Note: the PDK is modified. The flow below ran on ASAP7 with modified .lib files, in which the cells' delays, pin capacitances and power were randomly rescaled. The results are therefore not those of the original ASAP7. The other PDK files (.lef, .gds, wire RC) are unchanged.

$ cat config.mk
export PLATFORM = asap7
export DESIGN_NAME = disk_xfer_seq
export DESIGN_NICKNAME = d
export VERILOG_FILES = /design/src/rtl/disk_xfer_seq_pkg.sv /design/src/rtl/disk_xfer_seq.sv
export SDC_FILE = /design/constraint.sdc
export NUM_CORES = 1
export LEC_CHECK = 0
export BUFFER_PORTS_ARGS = -buffer_cell BUFx4_ASAP7_75t_R
export CAP_MARGIN = 10
export CORE_ASPECT_RATIO = 0.7
export CORE_MARGIN = 1
export CORE_UTILIZATION = 58
export CORNER = TC
export CTS_BUF_LIST = BUFx2_ASAP7_75t_R
export CTS_CLUSTER_DIAMETER = 15
export DETAILED_ROUTE_END_ITERATION = 12
export GPL_ROUTABILITY_DRIVEN = 0
export PLACE_DENSITY = 0.9
export SYNTH_ARGS = -nofsm -noshare
export SYNTH_HDL_FRONTEND = slang
export SYNTH_SLANG_ARGS = --single-unit
export TC_NLDM_LIB_FILES = /design/modified/asap7sc7p5t_AO_RVT_TT_nldm_211120.lib /design/modified/asap7sc7p5t_INVBUF_RVT_TT_nldm_220122.lib /design/modified/asap7sc7p5t_OA_RVT_TT_nldm_211120.lib /design/modified/asap7sc7p5t_SIMPLE_RVT_TT_nldm_211120.lib /design/modified/asap7sc7p5t_SEQ_RVT_TT_nldm_220123.lib
$ cat constraint.sdc
# times in ps, capacitances in fF
create_clock -name qclk -period 850 [get_ports qclk]
set_input_delay 170 -clock qclk [delete_from_list [all_inputs] [get_ports qclk]]
set_output_delay 170 -clock qclk [all_outputs]
set_load 1 [all_outputs]
$ cat src/rtl/disk_xfer_seq_pkg.sv
// rtl/disk_xfer_seq_pkg.sv - shared sector size and sequencer state encoding for disk controllers
package disk_xfer_seq_pkg;

  // Words per disk sector and matching buffer address width.
  localparam int XS_SECTOR_WORDS = 256;
  localparam int XS_BUF_AW       = 8;

  // Transfer sequencer states, shared so RK/RL/RP controllers decode them alike.
  typedef enum logic [2:0] {
    XS_IDLE  = 3'd0,
    XS_SREQ  = 3'd1,
    XS_BUFRD = 3'd2,
    XS_DMA   = 3'd3,
    XS_PAD   = 3'd4,
    XS_FIN   = 3'd5
  } xs_state_e;

endpackage

$ cat src/rtl/disk_xfer_seq.sv
// rtl/disk_xfer_seq.sv - sector-by-sector transfer sequencer between sector buffer and QBUS memory
module disk_xfer_seq
  import disk_xfer_seq_pkg::*;
#(
  parameter int ADDR_BITS    = 22,
  parameter int SECTOR_WORDS = XS_SECTOR_WORDS,
  parameter int BUF_AW       = XS_BUF_AW
) (
  input  logic                 qclk,
  input  logic                 init,
  input  logic                 start,
  input  logic                 wr_disk,
  input  logic [ADDR_BITS-1:0] ba_in,
  input  logic [15:0]          wc_in,
  input  logic                 inh_ba,
  input  logic                 abort,
  output logic                 busy,
  output logic                 done,
  output logic                 nxm_err,
  output logic [ADDR_BITS-1:0] ba_out,
  output logic [15:0]          wc_out,
  output logic                 sector_req,
  input  logic                 sector_ack,
  output logic [BUF_AW-1:0]    buf_addr,
  output logic                 buf_we,
  output logic [15:0]          buf_wdata,
  input  logic [15:0]          buf_rdata,
  output logic                 dma_req,
  output logic                 dma_write,
  output logic [ADDR_BITS-1:0] dma_addr,
  output logic [15:0]          dma_wdata,
  input  logic [15:0]          dma_rdata,
  input  logic                 dma_ack,
  input  logic                 dma_nxm
);

  xs_state_e            state_q, state_d;
  logic [ADDR_BITS-1:0] ba_q, ba_d;
  logic [15:0]          wc_q, wc_d;
  logic [BUF_AW-1:0]    widx_q, widx_d;
  logic                 wr_q, wr_d;
  logic                 nxm_q, nxm_d;
  logic                 rdph_q, rdph_d;   // BUFRD: 0 = address presented, 1 = data available
  logic [15:0]          wdata_q, wdata_d;

  logic [ADDR_BITS-1:0] ba_step;
  logic [15:0]          wc_inc;
  logic [BUF_AW-1:0]    widx_inc;

  assign ba_step  = inh_ba ? ba_q : ba_q + ADDR_BITS'(2);
  assign wc_inc   = wc_q + 16'd1;
  assign widx_inc = widx_q + BUF_AW'(1);

  assign ba_out    = ba_q;
  assign wc_out    = wc_q;
  assign nxm_err   = nxm_q;
  assign dma_wdata = wdata_q;

  // State and datapath registers; init clears everything at once.
  always_ff @(posedge qclk or posedge init) begin
    if (init) begin
      state_q <= XS_IDLE;
      ba_q    <= '0;
      wc_q    <= '0;
      widx_q  <= '0;
      wr_q    <= 1'b0;
      nxm_q   <= 1'b0;
      rdph_q  <= 1'b0;
      wdata_q <= '0;
    end else begin
      state_q <= state_d;
      ba_q    <= ba_d;
      wc_q    <= wc_d;
      widx_q  <= widx_d;
      wr_q    <= wr_d;
      nxm_q   <= nxm_d;
      rdph_q  <= rdph_d;
      wdata_q <= wdata_d;
    end
  end

  // Next-state and output decode; address/count advance only on a completed bus cycle.
  always_comb begin
    state_d    = state_q;
    ba_d       = ba_q;
    wc_d       = wc_q;
    widx_d     = widx_q;
    wr_d       = wr_q;
    nxm_d      = nxm_q;
    rdph_d     = rdph_q;
    wdata_d    = wdata_q;
    busy       = 1'b0;
    done       = 1'b0;
    sector_req = 1'b0;
    buf_addr   = '0;
    buf_we     = 1'b0;
    buf_wdata  = '0;
    dma_req    = 1'b0;
    dma_write  = 1'b0;
    dma_addr   = '0;

    case (state_q)
      XS_IDLE: begin
        if (start) begin
          ba_d    = ba_in & ~ADDR_BITS'(1);
          wc_d    = wc_in;
          wr_d    = wr_disk;
          nxm_d   = 1'b0;
          widx_d  = '0;
          rdph_d  = 1'b0;
          state_d = wr_disk ? XS_DMA : XS_SREQ;
        end
      end

      XS_SREQ: begin
        busy       = 1'b1;
        sector_req = ~sector_ack;
        if (abort) begin
          state_d = XS_FIN;
        end else if (sector_ack) begin
          widx_d = '0;
          rdph_d = 1'b0;
          if (wr_q) begin
            state_d = (wc_q == 16'd0) ? XS_FIN : XS_DMA;
          end else begin
            state_d = XS_BUFRD;
          end
        end
      end

      XS_BUFRD: begin
        busy     = 1'b1;
        buf_addr = widx_q;
        if (abort) begin
          state_d = XS_FIN;
        end else if (!rdph_q) begin
          rdph_d = 1'b1;
        end else begin
          wdata_d = buf_rdata;
          rdph_d  = 1'b0;
          state_d = XS_DMA;
        end
      end

      XS_DMA: begin
        busy      = 1'b1;
        dma_req   = 1'b1;
        dma_write = ~wr_q;
        dma_addr  = ba_q;
        buf_addr  = widx_q;
        if (dma_nxm) begin
          nxm_d   = 1'b1;
          state_d = XS_FIN;
        end else if (dma_ack) begin
          buf_we    = wr_q;
          buf_wdata = dma_rdata;
          wc_d      = wc_inc;
          ba_d      = ba_step;
          widx_d    = widx_inc;
          if (abort) begin
            state_d = XS_FIN;
          end else if (wr_q) begin
            if (widx_inc == '0)        state_d = XS_SREQ;
            else if (wc_inc == 16'd0)  state_d = XS_PAD;
            else                       state_d = XS_DMA;
          end else begin
            if (wc_inc == 16'd0)       state_d = XS_FIN;
            else if (widx_inc == '0)   state_d = XS_SREQ;
            else                       state_d = XS_BUFRD;
          end
        end
      end

      XS_PAD: begin
        busy = 1'b1;
        if (abort) begin
          state_d = XS_FIN;
        end else begin
          buf_addr = widx_q;
          buf_we   = 1'b1;
          widx_d   = widx_inc;
          if (widx_q == BUF_AW'(SECTOR_WORDS - 1)) state_d = XS_SREQ;
        end
      end

      XS_FIN: begin
        done    = 1'b1;
        state_d = XS_IDLE;
      end

      default: state_d = XS_IDLE;
    endcase
  end

endmodule

$ cat asap7_excerpts/config.mk
# From asap7/config.mk (excerpt)
# The design's config.mk overrides what is set with ?=.
export DONT_USE_CELLS          = *x1p*_ASAP7* *xp*_ASAP7*
export DONT_USE_CELLS          += SDF* ICG*
export PLACE_DENSITY ?= 0.60
export MIN_ROUTING_LAYER       ?= M2
export MIN_CLK_ROUTING_LAYER   ?= M4
export MAX_ROUTING_LAYER       ?= M7
$ cat asap7_excerpts/tech.lef
# From asap7/lef/asap7_tech_1x_201209.lef (excerpt)
LAYER M2
  TYPE ROUTING ;
  DIRECTION HORIZONTAL ;
  WIDTH 0.018 ;
  PITCH 0.045 0.036 ;
END M2
LAYER M3
  TYPE ROUTING ;
  DIRECTION VERTICAL ;
  PITCH 0.036 ;
  WIDTH 0.018 ;
END M3
LAYER M4
  TYPE ROUTING ;
  DIRECTION HORIZONTAL ;
  PITCH 0.048 ;
  WIDTH 0.024 ;
END M4
LAYER M5
  TYPE ROUTING ;
  DIRECTION VERTICAL ;
  PITCH 0.048 ;
  WIDTH 0.024 ;
END M5
LAYER M6
  TYPE ROUTING ;
  DIRECTION HORIZONTAL ;
  PITCH 0.064 ;
  WIDTH 0.032 ;
END M6
LAYER M7
  TYPE ROUTING ;
  DIRECTION VERTICAL ;
  PITCH 0.064 ;
  WIDTH 0.032 ;
  TYPE ROUTING ;
  DIRECTION VERTICAL ;
END M7
# From asap7/lef/asap7sc7p5t_28_R_1x_220121a.lef (excerpt)
SITE asap7sc7p5t
  CLASS CORE ;
  SIZE 0.054 BY 0.270 ;
END asap7sc7p5t
$ cat asap7_excerpts/setRC.tcl
# From asap7/setRC.tcl (excerpt)
# kohm/um and fF/um, for estimates until the routed wires are extracted.
set_layer_rc -layer M2 -resistance 4.62311E-02 -capacitance 1.84542E-01
set_layer_rc -layer M3 -resistance 3.63251E-02 -capacitance 1.53955E-01
set_layer_rc -layer M4 -resistance 2.03083E-02 -capacitance 1.89434E-01
set_layer_rc -layer M5 -resistance 1.93005E-02 -capacitance 1.71593E-01
set_layer_rc -layer M6 -resistance 1.18619E-02 -capacitance 1.76146E-01
set_layer_rc -layer M7 -resistance 1.25311E-02 -capacitance 1.47030E-01
set_wire_rc -signal -resistance 3.23151E-02 -capacitance 1.73323E-01
set_wire_rc -clock -resistance 5.13971E-02 -capacitance 1.44549E-01
$ cat asap7_excerpts/modified/cells.lib
/* Modified .lib (not the original ASAP7 values) */
/* An excerpt, not the whole library; the values are the modified ones that the flow read. Cells:
   for some kinds of gate, the type with the most instances after synthesis of run 1. Some cells of
   the worst setup path after synthesis of run 1 are included. Some of that path's arcs have their
   delay table, with only the index points near the path's slews and loads. The other tables are
   samples, cut to their first index points. Units and nominal conditions, the same in each file,
   are given once. Everything else is left out. */
/* /design/modified/asap7sc7p5t_AO_RVT_TT_nldm_211120.lib (modified) */
library (asap7sc7p5t_AO_RVT_TT_nldm_211120) {
  delay_model : table_lookup;
  capacitive_load_unit (1,ff);
  leakage_power_unit : "1pW";
  time_unit : "1ps";
  voltage_unit : "1V";
  nom_voltage : 0.7;
  lu_table_template (delay_template_7x7_x1) {
    variable_1 : input_net_transition;
    variable_2 : total_output_net_capacitance;
  }
  cell (AO21x1_ASAP7_75t_R) {
    area : 0.08748;
    leakage_power () {
      value : 101.92;
    }
    pin (Y) {
      direction : output;
      function : "(A1 * A2) + (B)";
      max_capacitance : 46.08;
      timing () {
        related_pin : "A1";
        timing_sense : positive_unate;
        timing_type : combinational;
        cell_rise (delay_template_7x7_x1) {
          index_1 ("5, 10");
          index_2 ("0.72, 1.44");
          values ( \
            "15.4822, 18.521", \
            "16.511, 19.5483" \
          );
        }
      }
    }
    pin (A1) {
      direction : input;
      capacitance : 0.489302;
      rise_capacitance : 0.489302;
      fall_capacitance : 0.481782;
    }
    pin (A2) {
      direction : input;
      capacitance : 0.501618;
      rise_capacitance : 0.501618;
      fall_capacitance : 0.501257;
    }
    pin (B) {
      direction : input;
      capacitance : 0.502249;
      rise_capacitance : 0.496769;
      fall_capacitance : 0.502249;
    }
  }
}
/* /design/modified/asap7sc7p5t_INVBUF_RVT_TT_nldm_220122.lib (modified) */
library (asap7sc7p5t_INVBUF_RVT_TT_nldm_211120) {
  lu_table_template (delay_template_7x7_x1) {
    variable_1 : input_net_transition;
    variable_2 : total_output_net_capacitance;
  }
  cell (BUFx2_ASAP7_75t_R) {
    area : 0.0729;
    leakage_power () {
      value : 87.3126;
    }
    pin (Y) {
      direction : output;
      function : "A";
      max_capacitance : 92.16;
      timing () {
        related_pin : "A";
        timing_sense : positive_unate;
        timing_type : combinational;
        cell_rise (delay_template_7x7_x1) {
          index_1 ("5, 10, 20, 40");
          index_2 ("2.88, 5.76, 11.52");
          values ( \
            "14.7562, 19.1099, 27.4449", \
            "16.0008, 20.4342, 28.7196", \
            "18.3708, 22.7053, 30.9887", \
            "22.3488, 26.7285, 35.0474" \
          );
        }
      }
    }
    pin (A) {
      direction : input;
      capacitance : 0.475508;
      rise_capacitance : 0.475508;
      fall_capacitance : 0.475465;
    }
  }
  cell (INVx1_ASAP7_75t_R) {
    area : 0.04374;
    leakage_power () {
      value : 21.9983;
    }
    pin (Y) {
      direction : output;
      function : "!A";
      max_capacitance : 46.08;
      timing () {
        related_pin : "A";
        timing_sense : negative_unate;
        timing_type : combinational;
        cell_rise (delay_template_7x7_x1) {
          index_1 ("10, 20, 40, 80");
          index_2 ("0.72, 1.44, 2.88");
          values ( \
            "8.35139, 11.1513, 16.6204", \
            "11.1295, 14.6579, 20.318", \
            "15.0623, 19.8707, 27.1067", \
            "20.2404, 26.9984, 37.1911" \
          );
        }
        cell_fall (delay_template_7x7_x1) {
          index_1 ("5, 10, 20");
          index_2 ("0.72, 1.44, 2.88");
          values ( \
            "5.76497, 8.06037, 12.555", \
            "7.4045, 9.75322, 14.2433", \
            "9.70186, 12.8393, 17.6656" \
          );
        }
      }
    }
    pin (A) {
      direction : input;
      capacitance : 0.502142;
      rise_capacitance : 0.502142;
      fall_capacitance : 0.501914;
    }
  }
}
/* /design/modified/asap7sc7p5t_OA_RVT_TT_nldm_211120.lib (modified) */
library (asap7sc7p5t_OA_RVT_TT_nldm_211120) {
  lu_table_template (delay_template_7x7_x1) {
    variable_1 : input_net_transition;
    variable_2 : total_output_net_capacitance;
  }
  power_lut_template (power_template_7x7_x1) {
    variable_1 : input_transition_time;
    variable_2 : total_output_net_capacitance;
  }
  cell (OA21x2_ASAP7_75t_R) {
    area : 0.10206;
    leakage_power () {
      value : 152.927;
    }
    pin (Y) {
      direction : output;
      function : "(A1 * B) + (A2 * B)";
      max_capacitance : 92.16;
      timing () {
        related_pin : "A1";
        timing_sense : positive_unate;
        timing_type : combinational;
        cell_rise (delay_template_7x7_x1) {
          index_1 ("5, 10");
          index_2 ("1.44, 2.88");
          values ( \
            "22.5073, 26.4426", \
            "24.1302, 28.0628" \
          );
        }
      }
      internal_power () {
        related_pin : "B";
        when : "(!A1 * A2)";
        rise_power (power_template_7x7_x1) {
          index_1 ("5, 10");
          index_2 ("1.44, 2.88");
          values ( \
            "0.271179, 0.284283", \
            "0.265397, 0.278107" \
          );
        }
      }
    }
    pin (A1) {
      direction : input;
      capacitance : 0.52695;
      rise_capacitance : 0.519788;
      fall_capacitance : 0.52695;
    }
    pin (A2) {
      direction : input;
      capacitance : 0.555646;
      rise_capacitance : 0.554728;
      fall_capacitance : 0.555646;
    }
    pin (B) {
      direction : input;
      capacitance : 0.544021;
      rise_capacitance : 0.544021;
      fall_capacitance : 0.536855;
    }
  }
}
/* /design/modified/asap7sc7p5t_SIMPLE_RVT_TT_nldm_211120.lib (modified) */
library (asap7sc7p5t_SIMPLE_RVT_TT_nldm_211120) {
  lu_table_template (delay_template_7x7_x1) {
    variable_1 : input_net_transition;
    variable_2 : total_output_net_capacitance;
  }
  power_lut_template (power_template_7x7_x1) {
    variable_1 : input_transition_time;
    variable_2 : total_output_net_capacitance;
  }
  cell (AND2x2_ASAP7_75t_R) {
    area : 0.08748;
    leakage_power () {
      value : 127.318;
    }
    pin (Y) {
      direction : output;
      function : "(A * B)";
      max_capacitance : 92.16;
      timing () {
        related_pin : "B";
        timing_sense : positive_unate;
        timing_type : combinational;
        cell_rise (delay_template_7x7_x1) {
          index_1 ("10, 20, 40");
          index_2 ("1.44, 2.88, 5.76");
          values ( \
            "24.8296, 29.0839, 36.4831", \
            "28.4263, 32.6493, 40.0704", \
            "34.439, 38.7652, 46.2718" \
          );
        }
      }
      internal_power () {
        related_pin : "B";
        rise_power (power_template_7x7_x1) {
          index_1 ("5, 10, 20");
          index_2 ("1.44, 2.88");
          values ( \
            "0.229377, 0.239761", \
            "0.224947, 0.235217", \
            "0.216966, 0.222927" \
          );
        }
      }
    }
    pin (A) {
      direction : input;
      capacitance : 0.352828;
      rise_capacitance : 0.352828;
      fall_capacitance : 0.343175;
    }
    pin (B) {
      direction : input;
      capacitance : 0.384215;
      rise_capacitance : 0.383998;
      fall_capacitance : 0.384215;
    }
  }
  cell (NAND2x1_ASAP7_75t_R) {
    area : 0.08748;
    leakage_power () {
      value : 51.0919;
    }
    pin (Y) {
      direction : output;
      function : "(!A) + (!B)";
      max_capacitance : 46.08;
      timing () {
        related_pin : "A";
        timing_sense : negative_unate;
        timing_type : combinational;
        cell_rise (delay_template_7x7_x1) {
          index_1 ("5, 10");
          index_2 ("0.72, 1.44, 2.88");
          values ( \
            "9.33939, 12.0072, 17.2105", \
            "10.8833, 13.6386, 18.8246" \
          );
        }
      }
    }
    pin (A) {
      direction : input;
      capacitance : 0.92087;
      rise_capacitance : 0.92087;
      fall_capacitance : 0.887193;
    }
    pin (B) {
      direction : input;
      capacitance : 0.921008;
      rise_capacitance : 0.919624;
      fall_capacitance : 0.921008;
    }
  }
  cell (NOR2x1_ASAP7_75t_R) {
    area : 0.08748;
    leakage_power () {
      value : 38.5695;
    }
    pin (Y) {
      direction : output;
      function : "(!A * !B)";
      max_capacitance : 46.08;
      timing () {
        related_pin : "A";
        timing_sense : negative_unate;
        timing_type : combinational;
        cell_rise (delay_template_7x7_x1) {
          index_1 ("5, 10");
          index_2 ("0.72, 1.44");
          values ( \
            "10.2557, 13.356", \
            "11.9173, 15.042" \
          );
        }
      }
    }
    pin (A) {
      direction : input;
      capacitance : 0.761034;
      rise_capacitance : 0.732445;
      fall_capacitance : 0.761034;
    }
    pin (B) {
      direction : input;
      capacitance : 0.773057;
      rise_capacitance : 0.773057;
      fall_capacitance : 0.77118;
    }
  }
  cell (OR3x1_ASAP7_75t_R) {
    area : 0.08748;
    leakage_power () {
      value : 69.1505;
    }
    pin (Y) {
      direction : output;
      function : "(A) + (B) + (C)";
      max_capacitance : 46.08;
      timing () {
        related_pin : "A";
        timing_sense : positive_unate;
        timing_type : combinational;
        cell_fall (delay_template_7x7_x1) {
          index_1 ("20, 40, 80");
          index_2 ("0.72, 1.44, 2.88, 5.76");
          values ( \
            "39.1458, 43.8806, 51.6868, 65.2949", \
            "46.3691, 51.211, 59.1015, 72.6729", \
            "57.1511, 62.1081, 70.2218, 84.3003" \
          );
        }
      }
    }
    pin (A) {
      direction : input;
      capacitance : 0.603339;
      rise_capacitance : 0.603339;
      fall_capacitance : 0.6012;
    }
    pin (B) {
      direction : input;
      capacitance : 0.564123;
      rise_capacitance : 0.552578;
      fall_capacitance : 0.564123;
    }
    pin (C) {
      direction : input;
      capacitance : 0.564415;
      rise_capacitance : 0.551792;
      fall_capacitance : 0.564415;
    }
  }
  cell (TIEHIx1_ASAP7_75t_R) {
    area : 0.04374;
    leakage_power () {
      value : 0.491026;
    }
    pin (H) {
      direction : output;
      function : "1";
    }
  }
  cell (XNOR2x2_ASAP7_75t_R) {
    area : 0.16038;
    leakage_power () {
      value : 193.96;
    }
    pin (Y) {
      direction : output;
      function : "(A * B) + (!A * !B)";
      max_capacitance : 92.16;
      timing () {
        related_pin : "A";
        timing_sense : positive_unate;
        timing_type : combinational;
        when : "B";
        cell_rise (delay_template_7x7_x1) {
          index_1 ("5, 10");
          index_2 ("1.44, 2.88");
          values ( \
            "24.5785, 28.7265", \
            "25.8744, 30.0219" \
          );
        }
      }
    }
    pin (A) {
      direction : input;
      capacitance : 0.885116;
      rise_capacitance : 0.881238;
      fall_capacitance : 0.885116;
    }
    pin (B) {
      direction : input;
      capacitance : 0.855717;
      rise_capacitance : 0.855717;
      fall_capacitance : 0.760551;
    }
  }
}
/* /design/modified/asap7sc7p5t_SEQ_RVT_TT_nldm_220123.lib (modified) */
library (asap7sc7p5t_SEQ_RVT_TT_nldm_220123) {
  lu_table_template (delay_template_7x7) {
    variable_1 : input_net_transition;
    variable_2 : total_output_net_capacitance;
  }
  power_lut_template (passive_power_template_7x1) {
    variable_1 : input_transition_time;
  }
  cell (DFFASRHQNx1_ASAP7_75t_R) {
    area : 0.37908;
    leakage_power () {
      value : 173.133;
    }
    pin (QN) {
      direction : output;
      function : "IQN";
      max_capacitance : 46.08;
      timing () {
        related_pin : "CLK";
        timing_sense : non_unate;
        timing_type : rising_edge;
        cell_rise (delay_template_7x7) {
          index_1 ("5, 10");
          index_2 ("0.72, 1.44");
          values ( \
            "69.2361, 76.238", \
            "71.5644, 78.5641" \
          );
        }
      }
    }
    pin (CLK) {
      direction : input;
      capacitance : 0.361061;
      rise_capacitance : 0.361061;
      fall_capacitance : 0.359655;
      internal_power () {
        when : "(!D * !RESETN * !SETN * !QN)";
        rise_power (passive_power_template_7x1) {
          index_1 ("5, 10");
          values ( \
            "0.411202, 0.406726" \
          );
        }
      }
    }
    pin (D) {
      direction : input;
      capacitance : 0.43811;
      rise_capacitance : 0.43811;
      fall_capacitance : 0.435829;
    }
    pin (RESETN) {
      direction : input;
      capacitance : 0.577036;
      rise_capacitance : 0.577036;
      fall_capacitance : 0.575113;
    }
    pin (SETN) {
      direction : input;
      capacitance : 0.841971;
      rise_capacitance : 0.840247;
      fall_capacitance : 0.841971;
    }
    ff (IQN,IQNN) {
      clear : "!SETN";
      clocked_on : "CLK";
      next_state : "!D";
      preset : "!RESETN";
    }
  }
}
The following results are with the modified .lib, not the original.
== Yosys cells after proc, flatten, opt, wreduce, memory -nomap -nowiden ==
Index checks and enable logic that the tools add are counted.

* Word-level logic and storage cells: 108
* Bits of input ports: 79
* Output and inout port bits: 107
* Bits in registers: 68

* Mux-type cells: 58
* Eq/ne operators: 19
* Add/sub/neg operators: 3
* Reductions and logical operators: 17
* Bitwise gates (word level): 3

{| class="wikitable"
|+ Operators by type and width
! operator !! count
|-
| 2-to-1 mux 22 bit || 5
|-
| 2-to-1 mux 16 bit || 6
|-
| 2-to-1 mux 8 bit || 7
|-
| 2-to-1 mux 3 bit || 16
|-
| case mux 22 bit (2 select lines) || 1
|-
| logical NOT 16 bit || 2
|-
| case mux 16 bit (2 select lines) || 1
|-
| case mux 8 bit (4 select lines) || 1
|-
| adder 22 x 2 -> 22 bit, second input constant || 1
|-
| inequality test 2 bit, second input constant || 9
|-
| adder 16 x 1 -> 16 bit, second input constant || 1
|-
| case mux 8 bit (2 select lines) || 1
|-
| case mux 3 bit (5 select lines) || 1
|-
| AND reduction 5 bit || 3
|-
| 2-to-1 mux 1 bit || 14
|-
| inequality test 3 bit, second input constant || 4
|-
| adder 8 x 1 -> 8 bit, second input constant || 1
|-
| == test 8 bit, second input constant || 1
|-
| logical NOT 8 bit || 1
|-
| AND reduction 7 bit || 1
|-
| == test 3 x 2 -> 1 bit, second input constant || 2
|-
| == test 3 bit, second input constant || 2
|-
| AND reduction 3 bit || 2
|-
| 2-to-1 mux 2 bit || 2
|-
| 12 further kinds || 15
|}

== Depth between registers and ports, before layout ==
Gate-level depths: netlist of run 1.

* Word-level depth: 9
* Mapped depth: 10
* Mapped depth without buffers: 6

== Least setup slack after synthesis of run 1 ==
Ideal clock, no wire load.

* Kind: register to output
* Start: register state_q[2]
* End: output port dma_write
* Cell stages (with the launch flop): 10
* Buffers on the path: 5
* Required time: 680.0 ps
* Data arrival time: 281.8 ps
* Setup slack: 398.2 ps
* Path through: DFFASRHQNx1 -> BUFx2 -> INVx1 -> OR3x1 -> INVx1 -> BUFx2 -> BUFx2 -> BUFx2 -> BUFx2 -> AND2x2

* Word-level cells in the longest chain between the ends: 2

{| class="wikitable"
|+ Ends and longest elaborated chain
! element !! line !! source
|-
| from (decl) || disk_xfer_seq.sv:37 || <nowiki>xs_state_e state_q, state_d;</nowiki>
|-
| from (signal assigned) || disk_xfer_seq.sv:71 || <nowiki>state_q <= state_d;</nowiki>
|-
| == test 3 x 2 -> 1 bit || disk_xfer_seq.sv:102 || <nowiki>case (state_q)</nowiki>
|-
| 2-to-1 mux 1 bit || disk_xfer_seq.sv:102 ||
|-
| to (decl) || disk_xfer_seq.sv:29 || <nowiki>output logic dma_write,</nowiki>
|}

Every way passes these cells.

== Worst setup path in the final report of run 1 ==
* Start: register state_q[1]
* End: output port buf_wdata[12]

* Word-level cells in the longest chain between the ends: 2

{| class="wikitable"
|+ Ends and longest elaborated chain
! element !! line !! source
|-
| == test 3 x 2 -> 1 bit || disk_xfer_seq.sv:102 ||
|-
| 2-to-1 mux 16 bit || disk_xfer_seq.sv:102 ||
|-
| to (decl) || disk_xfer_seq.sv:26 || <nowiki>output logic [15:0] buf_wdata,</nowiki>
|}

Every way passes these cells.

== Cells and area after synthesis of run 1, for the excerpt's cell types ==
{| class="wikitable"
|+ Instances and area
! cell !! count !! area (um^2)
|-
| INVx1 || 80 || 3.499
|-
| DFFASRHQNx1 || 67 || 25.398
|-
| AND2x2 || 57 || 4.986
|-
| OA21x2 || 46 || 4.695
|-
| BUFx2 || 46 || 3.353
|-
| AO21x1 || 42 || 3.674
|-
| NAND2x1 || 33 || 2.887
|-
| NOR2x1 || 22 || 1.925
|-
| OR3x1 || 21 || 1.837
|-
| XNOR2x2 || 3 || 0.481
|-
| TIEHIx1 || 1 || 0.044
|-
| types not in the excerpt (24) || 151 || 18.138
|-
| total || 569 || 70.917
|}

== Slew, load and delay along the worst setup path after synthesis of run 1 ==
Ideal clock, no wire load.

* Kind: register to output
* Launch clock arrival: 0.0 ps

{| class="wikitable"
|+ Arcs
! cell !! arc !! transitions !! input slew (ps) !! load (fF) !! arc delay (ps)
|-
| DFFASRHQNx1 || CLK to QN || rise to rise || 0.0 || 0.48 || 64.5
|-
| BUFx2 || A to Y || rise to rise || 22.5 || 5.05 || 22.1
|-
| INVx1 || A to Y || rise to fall || 18.7 || 2.82 || 17.0
|-
| OR3x1 || A to Y || fall to fall || 21.5 || 1.46 || 44.5
|-
| INVx1 || A to Y || fall to rise || 22.4 || 0.91 || 12.6
|-
| BUFx2 || A to Y || rise to rise || 14.0 || 4.70 || 19.7
|-
| BUFx2 || A to Y || rise to rise || 17.6 || 4.70 || 20.6
|-
| BUFx2 || A to Y || rise to rise || 17.6 || 7.14 || 24.1
|-
| BUFx2 || A to Y || rise to rise || 25.1 || 8.07 || 27.1
|-
| AND2x2 || B to Y || rise to rise || 28.1 || 1.00 || 29.6
|}

* Data arrival time: 281.8 ps
* Required time: 680.0 ps
* Setup slack: 398.2 ps

The following results are with the modified .lib, not the original.
==> reports/results.ini, run 1 <==
[run_status]
status = finished, final reports clean

[global_routing]
grtUsageTotal = 0.124
grt_pass1_vias = 5790
grt-ovfl-total = 0
grt_first_pass_wirelength_um = 2780
grt_max_degree = 68

[clock_network]
clock_path_buffers = 2
clkSinkCount = 67
cts_setup_buffers = 0
h-tree-depth = 3
cts_hold_buf = 0
cts-resized-gates = 0
clock_latency_ps = 42
clkTransAtPathRegs_ps = 21
numCtsBuffers = 9
cts_tree = done
cts_root_buffer = BUFx2

[setup_path]
startpoint_type = flip-flop
path_delay_family = simple AND/OR/NAND/NOR gates
crit_slowest_cell = DFFASRHQNx1
cp_num_buf_inv = 2
critPathArrivalTime_ps = 458
cp_cell_sequence = OR3x1 > INVx2 > AND3x1 > AND2x2 > BUFx4
slowest_delay_ps = 146
worstPathRequired_ps = 680
r2r_setup_slack_ps = 358
crit_type = reg -> out
end_kind = primary output
critical_path.max_fanout = 43

[sta]
setup_viol = 0
slew_headroom = 0.235
worst_hold_slack_ps = 78.3
fmax_ghz = 1.59
clock-skew-final_ps = 4.01
worstMarginPinSlew_ps = 245
period_needed_ps = 628
setup-tns-final_ps = 0
slew_violations = 0
rsz0062_at_grt = false
fin_crit_sh = 0.738
finalHoldViolations = 0

[floorplanning]
initial_utilization = 0.604
core_area_sq_um = 117
die_area_sq_um = 171
die_h_um = 11.3
io_pins = 186
dieWidth_um = 15.2
rows = 33

[cells_and_area]
syn_to_final_growth_pct = 30.4
final_layout_size_suffix_gt1_frac = 0.418
antenna_cells = 0
fin_cells = 858
finish.net_count = 866
fillCellCount = 616

[placement]
dpl.cell_count = 842
hpwl_um = 1350
port_buffers = 182

[detailed_routing]
avgViaCountPerCell = 7.32
ant_nets = 0
first_iter_violations = 175
drt-total-wl_um = 1760
vias = 6284
wl_per_cell_um = 2.05
drc_errors = 0
drt-pass1-iter-count = 4

[logic_synthesis]
avgSynthCellArea_sq_um = 0.125
yosys_warnings = 1
yosysSeqAreaShare = 0.358
yosys.area.top_type_share = 0.358
ys_ff_latch = 67
synth.largest_area_cell = DFFASRHQNx1
postSynthCellCount = 569
synth_area_leaders = DFFASRHQNx1 (36%), AND2x2 (7.0%), OA21x2 (6.6%), AO21x1 (5.2%), INVx1 (4.9%)
synth_cell_type_count = 35
syn_area_sq_um = 70.9

[pwr]
ir_drop_mv = 2.29
p_leak_uw = 0.0525
powerDensity_nw_per_um2 = 8230

[flow_run]
maxCapViolations = 0

[min_path]
hold_path.class = reg -> reg

==> registers in the layout, indices dropped and copies added, names as in the netlist <==
register   flops
ba_out        21
dma_wdata     16
wc_out        16
widx_q         8
state_q        3
nxm_err        1
rdph_q         1
wr_q           1
==> cells by family (layout without fill, tap and decap cells) <==
logic type,after synthesis,count (layout),synth area share
other,2,69,0.00123
xor gates and xnor gates,3,3,0.00678
AOI/OAI and AO/OA,174,174,0.279
DFF,67,67,0.358
and+or+nand+nor,195,195,0.256
buffers and inverters,128,284,0.0991
==> cells in the mapped netlist, drive strengths merged <==
cell and count:
NAND2 33, TIELO 1, AOI21 12, OR5 11
OR4 17, AO32 16, NOR2 22, AOI22 5
OAI22 12, OR3 21, OA21 46, TIEHI 1
NAND3 1, AND5 2, OA31 1, OR2 5
XNOR2 3, OAI21 7, AO22 17, AND4 12
DFFASRHQN 67, NOR3 3, AND3 11, AOI211 3
AND2 57, OA22 4, BUF 48, INV 80
AO21 42, AO31 1, AOI221 1, OA211 7
==> metal layers <==
layer / up-vias / wire length, um / GRT usage
M5: 0 / 117 / 0.0496
M4: 130 / 263 / 0.0425
M3: 588 / 797 / 0.228
M7: - / 0 / 0
M6: 0 / 0 / 0
M1: 2338 / - / -
M2: 3228 / 580 / 0.294
==> metrics by stage <==
stage	power, uW	utilization	setup WS [ps]	instance area [sq um]
3_5_place_dp	717	0.778	270	91.4
4_1_cts	759	0.788	220	92.5
5_1_grt	784	0.788	197	92.5
6_report	761	0.788	222	92.5
2_1_floorplan	603	-	398	73.8
3_3_place_gp	710	0.778	278	91.4
==> where the power goes <==
group          internal, uW  leakage (uW)  total (uW)  switching [uW]
Clock                  15.7      0.000591        44.3            28.6
Combinational           277        0.0448         439             162
Sequential              228       0.00704         278            49.6
==> cell usage in the layout (no fill, tap or decap), types with 21 or more instances in the layout <==
master,count
AND2x2,57
AO21x1,42
BUFx4,182
DFFASRHQNx1,67
INVx1,79
NAND2x1,33
NOR2x1,22
OA21x2,46
OR3x1,21
TIEHIx1,67
==> layout make-up <==
type / instances / area (sq um) / share of cell area
Tap cell: 66 / 1.92 / 0.0208
Multi-Input combinational cell: 372 / 38.4 / 0.415
Sequential cell: 67 / 25.4 / 0.275
Tie cell: 69 / 3.02 / 0.0326
Clock inverter: 6 / 0.379 / 0.00410
Clock buffer: 10 / 0.729 / 0.00788
Inverter: 80 / 3.53 / 0.0382
Timing Repair Buffer: 188 / 19.1 / 0.207
==> path summary, 6_finish.rpt <==
check | from | cells after the start | to
min in group asynchronous | init | 2 | ba_out[13]$_DFFE_PP0P_
max in group asynchronous | init | 2 | wc_out[1]$_DFFE_PP0P_
worst max register to register | state_q[1]$_DFFE_PP0P_ | 5 | ba_out[13]$_DFFE_PP0P_
worst max-delay path | state_q[1]$_DFFE_PP0P_ | 5 | buf_wdata[12]
worst min-delay path | nxm_err$_DFFE_PP0P_ | 1 | nxm_err$_DFFE_PP0P_
worst min register to register | nxm_err$_DFFE_PP0P_ | 1 | nxm_err$_DFFE_PP0P_
Note: power is estimated with default switching activity, not from simulation.
==> inputs of run 2 (changes only) <==
--- a/config.mk
+++ b/config.mk
@@ -5,17 +5,18 @@
 export SDC_FILE = /design/constraint.sdc
 export NUM_CORES = 1
 export LEC_CHECK = 0
+export ABC_AREA = 1
 export BUFFER_PORTS_ARGS = -buffer_cell BUFx4_ASAP7_75t_R
 export CAP_MARGIN = 10
 export CORE_ASPECT_RATIO = 0.7
 export CORE_MARGIN = 1
-export CORE_UTILIZATION = 58
+export CORE_UTILIZATION = 55
 export CORNER = TC
 export CTS_BUF_LIST = BUFx2_ASAP7_75t_R
 export CTS_CLUSTER_DIAMETER = 15
 export DETAILED_ROUTE_END_ITERATION = 12
 export GPL_ROUTABILITY_DRIVEN = 0
-export PLACE_DENSITY = 0.9
+export PLACE_DENSITY = 0.85
 export SYNTH_ARGS = -nofsm -noshare
 export SYNTH_HDL_FRONTEND = slang
 export SYNTH_SLANG_ARGS = --single-unit
==> constraint.sdc (replaced) <==
# times in ps, capacitances in fF
create_clock -name qclk -period 610 [get_ports qclk]
set_input_delay 122 -clock qclk [delete_from_list [all_inputs] [get_ports qclk]]
set_output_delay 122 -clock qclk [all_outputs]
set_load 1 [all_outputs]
The following results are with the modified .lib, not the original.
==> run 2 against run 1 <==
Effect of this change: synthesized area rose by 9.7%; wire length fell by 0.11%; cell count grew 9.7%; clock-buffer cell count decreased by 1; non-clock buffer count shrank 3; clock power rose by 45%; flip-flop and latch count is the same; largest power group unchanged; worst setup slack worse by 95 ps; via count shrank 2.1%; synthesized cell count grew 11%; combinational power increased by 64%.
==> reports/results.ini, run 2 <==
[run_status]
status = finished, final reports clean

[pwr]
powerDensity_nw_per_um2 = 11800  ; +43%
switchingPower_uw = 444  ; +85%
p_seq_frac = 0.336  ; -0.029
p_leak_uw = 0.0496  ; -5.4%
p_comb_frac = 0.610  ; +0.033
power_frac_clock = 0.054  ; -0.004
power.internal_uw = 740  ; +42%
power_switching_share = 0.375  ; +0.0589
ir_drop_mv = 3.11  ; +36%

[sta]
worstMarginPinSlew_ps = 273  ; +28.3 ps
finalHoldViolations = 0  ; unchanged
slew_violations = 0  ; unchanged
fin_crit_sh = 0.792
setup_viol = 0  ; unchanged
setup_slack_ps = 127  ; -95.4 ps
clock-skew-final_ps = 4.12  ; +0.103 ps
setup-tns-final_ps = 0  ; unchanged
period_needed_ps = 483
fmax_ghz = 2.07
rsz0062_at_grt = false
slew_headroom = 0.147  ; -0.0883

[clock_network]
cts_root_buffer = BUFx2
clock_path_buffers = 2  ; unchanged
cts-resized-gates = 0  ; unchanged
numCtsBuffers = 9  ; unchanged
clkSinkCount = 67  ; unchanged
cts_hold_buf = 0  ; unchanged
cts_setup_buffers = 0  ; unchanged
cts_tree = done
clock_latency_ps = 42  ; about the same
h-tree-depth = 3  ; unchanged
clkTransAtPathRegs_ps = 21  ; about the same

[setup_path]
crit_cells = 5  ; unchanged
cp_num_buf_inv = 3  ; +1
r2r_setup_slack_ps = 161  ; -197 ps
critPathArrivalTime_ps = 361  ; -97 ps
cp_cell_sequence = INVx1 > NAND2x2 > BUFx3 > NOR2x1 > BUFx4
critical_path.max_fanout = 53  ; +23%
end_kind = primary output
crit_slowest_cell = DFFASRHQNx1
worstPathRequired_ps = 488  ; -192 ps
rr_endpoint = ba_out[10]$_DFFE_PP0P_
path_delay_family = buffers and inverters
slowest_delay_ps = 116  ; -30 ps
r2r_start = state_q[1]$_DFFE_PP0P_
r2r_cells = 10  ; +5
startpoint_type = flip-flop
crit_type = reg -> out

[min_path]
hp-start = wc_out[10]$_DFFE_PP0P_
whs_path_depth = 1  ; unchanged
hold_path.class = reg -> reg
min_to = wc_out[10]$_DFFE_PP0P_

[detailed_routing]
ant_nets = 0  ; unchanged
first_iter_violations = 126  ; -28%
vias = 6149  ; -2.1%
drt-pass1-iter-count = 4  ; unchanged
drt-total-wl_um = 1760  ; -0.11%
drc_errors = 0  ; unchanged
wl_per_cell_um = 1.87  ; -8.9%
avgViaCountPerCell = 6.53  ; -11%

[placement]
postPlaceCellArea_sq_um = 99.1  ; +8.5%
hpwl_um = 1400  ; +3.6%
dpl_worst_slack_ps = 157  ; -113 ps
port_buffers = 182  ; unchanged

[floorplanning]
io_pins = 186  ; unchanged
die_h_um = 11.9  ; +6.2%
initial_utilization = 0.566  ; -0.0386
die_area_sq_um = 194  ; +13%
rows = 36  ; +9.1%
dieWidth_um = 16.2  ; +6.5%
core_area_sq_um = 138  ; +17%

[logic_synthesis]
avgSynthCellArea_sq_um = 0.123  ; -1.3%
yosys.area.top_type_share = 0.327  ; -0.0316
yosys_warnings = 1  ; unchanged
postSynthCellCount = 632  ; +11%
async_flop_share = 1.00  ; unchanged
synth_most_common_cell = NOR2x1
yosysSeqAreaShare = 0.327  ; -0.0316
syn_area_sq_um = 77.8  ; +9.7%
synth_common_cells = NOR2x1 (130), INVx1 (84), DFFASRHQNx1 (67), NAND2x1 (66), AO21x1 (51)
synth.largest_area_cell = DFFASRHQNx1
synth_area_leaders = DFFASRHQNx1 (33%), NOR2x1 (15%), NAND2x1 (7.4%), AOI21x1 (6.6%), AO21x1 (5.7%)
ys_ff_latch = 67  ; unchanged
synth_cell_type_count = 30  ; -14%
ys.flop_type = DFFASRHQNx1

[cells_and_area]
final_cell_area_sq_um = 100  ; +8.5%
final_common_cell = BUFx4
syn_to_final_growth_pct = 29.0
largest_reg_flops = 21  ; unchanged
finish.net_count = 943  ; +8.9%
fin_util = 0.729  ; -0.0583
final_layout_size_suffix_gt1_frac = 0.314  ; -0.104
fillCellCount = 743  ; +21%
antenna_cells = 0  ; unchanged
final_cell_mix = BUFx4 (182), NOR2x1 (130), INVx1 (83)

[global_routing]
grtUsageTotal = 0.112  ; -0.0124
grt_pass1_vias = 5885  ; +1.6%
grt_first_pass_wirelength_um = 2840  ; +2.1%
grt-ovfl-total = 0  ; unchanged
grt_max_degree = 68  ; unchanged

[flow_run]
maxCapViolations = 0  ; unchanged

run 2: worst max-delay path by stage:
stage | start | end | slack (ps)
detailed placement | state_q[1]$_DFFE_PP0P_ | ba_out[11]$_DFFE_PP0P_ | 157
CTS | state_q[1]$_DFFE_PP0P_ | dma_addr[21] | 136
global placement | state_q[1]$_DFFE_PP0P_ | ba_out[11]$_DFFE_PP0P_ | 158
global route | state_q[1]$_DFFE_PP0P_ | dma_addr[21] | 118
finish | state_q[1]$_DFFE_PP0P_ | dma_addr[17] | 127
floorplan | state_q[2]$_DFFE_PP0P_ | buf_wdata[10] | 224
run 2: cells by family after synthesis:
group / after synthesis / share of synthesized area
buffers and inverters: 125 / 0.0876
AO/OA/AOI/OAI: 148 / 0.212
XOR/XNOR: 7 / 0.0144
other: 2 / 0.00112
flip-flops: 67 / 0.327
AND/OR/NAND/NOR: 283 / 0.358
run 2: cell type report:
cell class	instances	area (sq um)	share of cell area
Clock buffer	9	0.656	0.00654
Clock inverter	7	0.525	0.00523
Inverter	94	4.30	0.0429
Multi-Input combinational cell	438	45.5	0.453
Sequential cell	67	25.4	0.253
Tap cell	72	2.10	0.0209
Tie cell	69	3.02	0.0301
Timing Repair Buffer	185	18.8	0.188
run 2: worst reg2reg max path, delay by kind of cell (launching register included):
family / cells / stage delay (ps)
compound gates: 2 / 28
buf+inv: 4 / 133
flops: 1 / 116
simple gates: 4 / 147
run 2: per-stage QoR:
| stage | total power, uW | cells | hold slack, ps |
|---|---|---|---|
| global route | 1230 | 941 | 81.6 |
| detailed placement | 1130 | 925 | 79.8 |
| CTS | 1190 | 941 | 78.9 |
| finish | 1180 | 941 | 78.4 |
| floorplan | 954 | 699 | 74.7 |
| global placement | 1110 | 925 | 76.9 |
run 2: power by group through the flow:
stage	clock network, uW	logic, uW	registers (uW)
global placement	0	710	401
floorplan	0	568	387
finish	64.3	722	398
CTS	65.1	724	397
global route	68.7	756	403
detailed placement	0	722	403
run 2: metal layers:
| layer | wire length, um | track usage |
|---|---|---|
| M3 | 802 | 0.219 |
| M5 | 89 | 0.0302 |
| M4 | 224 | 0.0405 |
| M6 | 0 | 0 |
| M7 | 0 | 0 |
| M2 | 640 | 0.260 |
==> inputs of run 3 (changes only) <==
==> constraint.sdc (replaced) <==
# times in ps, capacitances in fF
create_clock -name qclk -period 505 [get_ports qclk]
set_input_delay 101 -clock qclk [delete_from_list [all_inputs] [get_ports qclk]]
set_output_delay 101 -clock qclk [all_outputs]
set_load 1 [all_outputs]
The following results are with the modified .lib, not the original.
==> run 3 against run 2 <==
Effect of this change: clock-buffer cell count stayed put; combinational power rose by 21%; largest power group unchanged; cell count rose by 0.21%; wire length rose by 0.57%; flip-flop and latch count unchanged.
==> reports/results.ini, run 3 (synthesis results as in run 2) <==
[clock_network]
clock_latency_ps = 43  ; about the same
cts-resized-gates = 0  ; unchanged
cts_root_buffer = BUFx2
clkSinkCount = 67  ; unchanged
cts_setup_buffers = 0  ; unchanged
cts_hold_buf = 0  ; unchanged
cts_tree = done
numCtsBuffers = 9  ; unchanged
h-tree-depth = 3  ; unchanged
clock_path_buffers = 2  ; unchanged
clkTransAtPathRegs_ps = 24  ; +3 ps

[placement]
port_buffers = 182  ; unchanged
hpwl_um = 1410  ; +0.96%

[setup_path]
end_kind = primary output
crit_type = reg -> out
critPathArrivalTime_ps = 376  ; +15 ps
worstPathRequired_ps = 404  ; -84 ps
critical_path.max_fanout = 51  ; -3.8%
startpoint_type = flip-flop
crit_slowest_cell = DFFASRHQNx1
slowest_delay_ps = 115  ; about the same
cp_cell_sequence = INVx1 > NAND2x2 > BUFx3 > NOR2x1 > BUFx4

[sta]
slew_headroom = 0.231  ; +0.0837
setup_viol = 0  ; unchanged
fmax_ghz = 2.10
finalHoldViolations = 0  ; unchanged
slew_violations = 0  ; unchanged
rsz0062_at_grt = false
setup-tns-final_ps = 0  ; unchanged
period_needed_ps = 477
fin_crit_sh = 0.945
worstMarginPinSlew_ps = 246  ; -26.8 ps
clock-skew-final_ps = 4.28  ; +0.163 ps

[pwr]
ir_drop_mv = 4.25  ; +37%
powerDensity_nw_per_um2 = 14200  ; +21%
p_leak_uw = 0.0499  ; +0.46%
power.total_uw = 1430  ; +21%

[detailed_routing]
wl_per_cell_um = 1.87  ; +0.36%
first_iter_violations = 76  ; -40%
drc_errors = 0  ; unchanged
vias = 6235  ; +1.4%
drt-pass1-iter-count = 3  ; -1
dr_wl_m4_um = 234  ; +4.5%
avgViaCountPerCell = 6.61  ; +1.2%
wl_m2_um = 623  ; -2.7%
wl_m3_um = 820  ; +2.2%
drt-total-wl_um = 1770  ; +0.57%
ant_nets = 0  ; unchanged

[min_path]
hold_path.class = in -> reg

[floorplanning]
dieWidth_um = 16.2  ; unchanged
die_area_sq_um = 194  ; unchanged
rows = 36  ; unchanged
die_h_um = 11.9  ; unchanged
initial_utilization = 0.566  ; unchanged
io_pins = 186  ; unchanged
core_area_sq_um = 138  ; unchanged

[global_routing]
grt-ovfl-total = 0  ; unchanged
grt_pass1_vias = 6040  ; +2.6%
grtUsageTotal = 0.113  ; +0.00146
grt_first_pass_wirelength_um = 2860  ; +0.78%
grt_max_degree = 68  ; unchanged

[cells_and_area]
antenna_cells = 0  ; unchanged
fillCellCount = 711  ; -4.3%
finish.net_count = 945  ; +0.21%
final_common_cell = BUFx4
final_layout_size_suffix_gt1_frac = 0.316  ; +0.00157
syn_to_final_growth_pct = 29.2
final_cell_mix = BUFx4 (182), NOR2x1 (130), INVx1 (83)
largest_reg_flops = 21  ; unchanged

[run_status]
status = finished, final reports clean

[flow_run]
maxCapViolations = 0  ; unchanged

## run 3: cell types whose count changed in the layout (fill, tap and decap cells not counted), sizes merged
cell	delta
BUF	+2
## run 3: metal layers
| metal | part of all wire | track usage | up-vias |
|---|---|---|---|
| M1 | - | - | 2393 |
| M2 | 0.35 | 0.265 | 3301 |
| M3 | 0.46 | 0.222 | 437 |
| M4 | 0.13 | 0.0366 | 104 |
| M5 | 0.049 | 0.0324 | 0 |
| M6 | 0 | 0 | 0 |
| M7 | 0 | 0 | - |
## run 3: area by class of cell
class	instances	area [sq um]	area share
inverters	94	4.30	0.0428
clock buffers	9	0.656	0.00653
clock inverters	7	0.525	0.00522
well taps	72	2.10	0.0209
repair buffers	187	19.0	0.189
tie cells	69	3.02	0.0300
multi-input cells	438	45.5	0.453
flip-flops and latches	67	25.4	0.253
## run 3: critical path, delay by kind of cell, from the launching register on
kind	cells	cell delay [ps]
flops	1	115
buf+inv	3	107
simple gates	2	72
## run 3: stage by stage
stage                     instance area (sq um)  hold slack [ps]  std cells   util  setup slack, ps
after floorplan                            80.7             74.7        699      -              140
after global placement                     99.3             78.9        927  0.722             88.1
after detailed placement                   99.3             79.7        927  0.722             79.9
after CTS                                   100             65.7        943  0.731             51.7
after global routing                        100             62.7        943  0.731             30.1
final                                       100             67.4        943  0.731             28.0
## run 3: path summary, 6_finish.rpt
| path | endpoint | slack (ps) | startpoint | cells past startpoint |
|---|---|---|---|---|
| setup / recovery | dma_addr[10] | 28 | state_q[1]$_DFFE_PP0P_ | 5 |
| hold / removal | dma_wdata[5]$_DFFE_PP0P_ | 67 | buf_rdata[5] | 2 |
| setup reg to reg | ba_out[20]$_DFFE_PP0P_ | 85 | state_q[1]$_DFFE_PP0P_ | 9 |
| hold reg to reg | widx_q[1]$_DFFE_PP0P_ | 78 | widx_q[1]$_DFFE_PP0P_ | 1 |
| max in group asynchronous | wc_out[10]$_DFFE_PP0P_ | 354 | init | 2 |
| min in group asynchronous | dma_wdata[7]$_DFFE_PP0P_ | 95 | init | 2 |
## run 3: where the power goes
part	leakage [uW]	internal (uW)	switching, uW
clock	0.000635	26.6	51.3
combinational	0.0420	468	405
sequential	0.00720	401	79.5
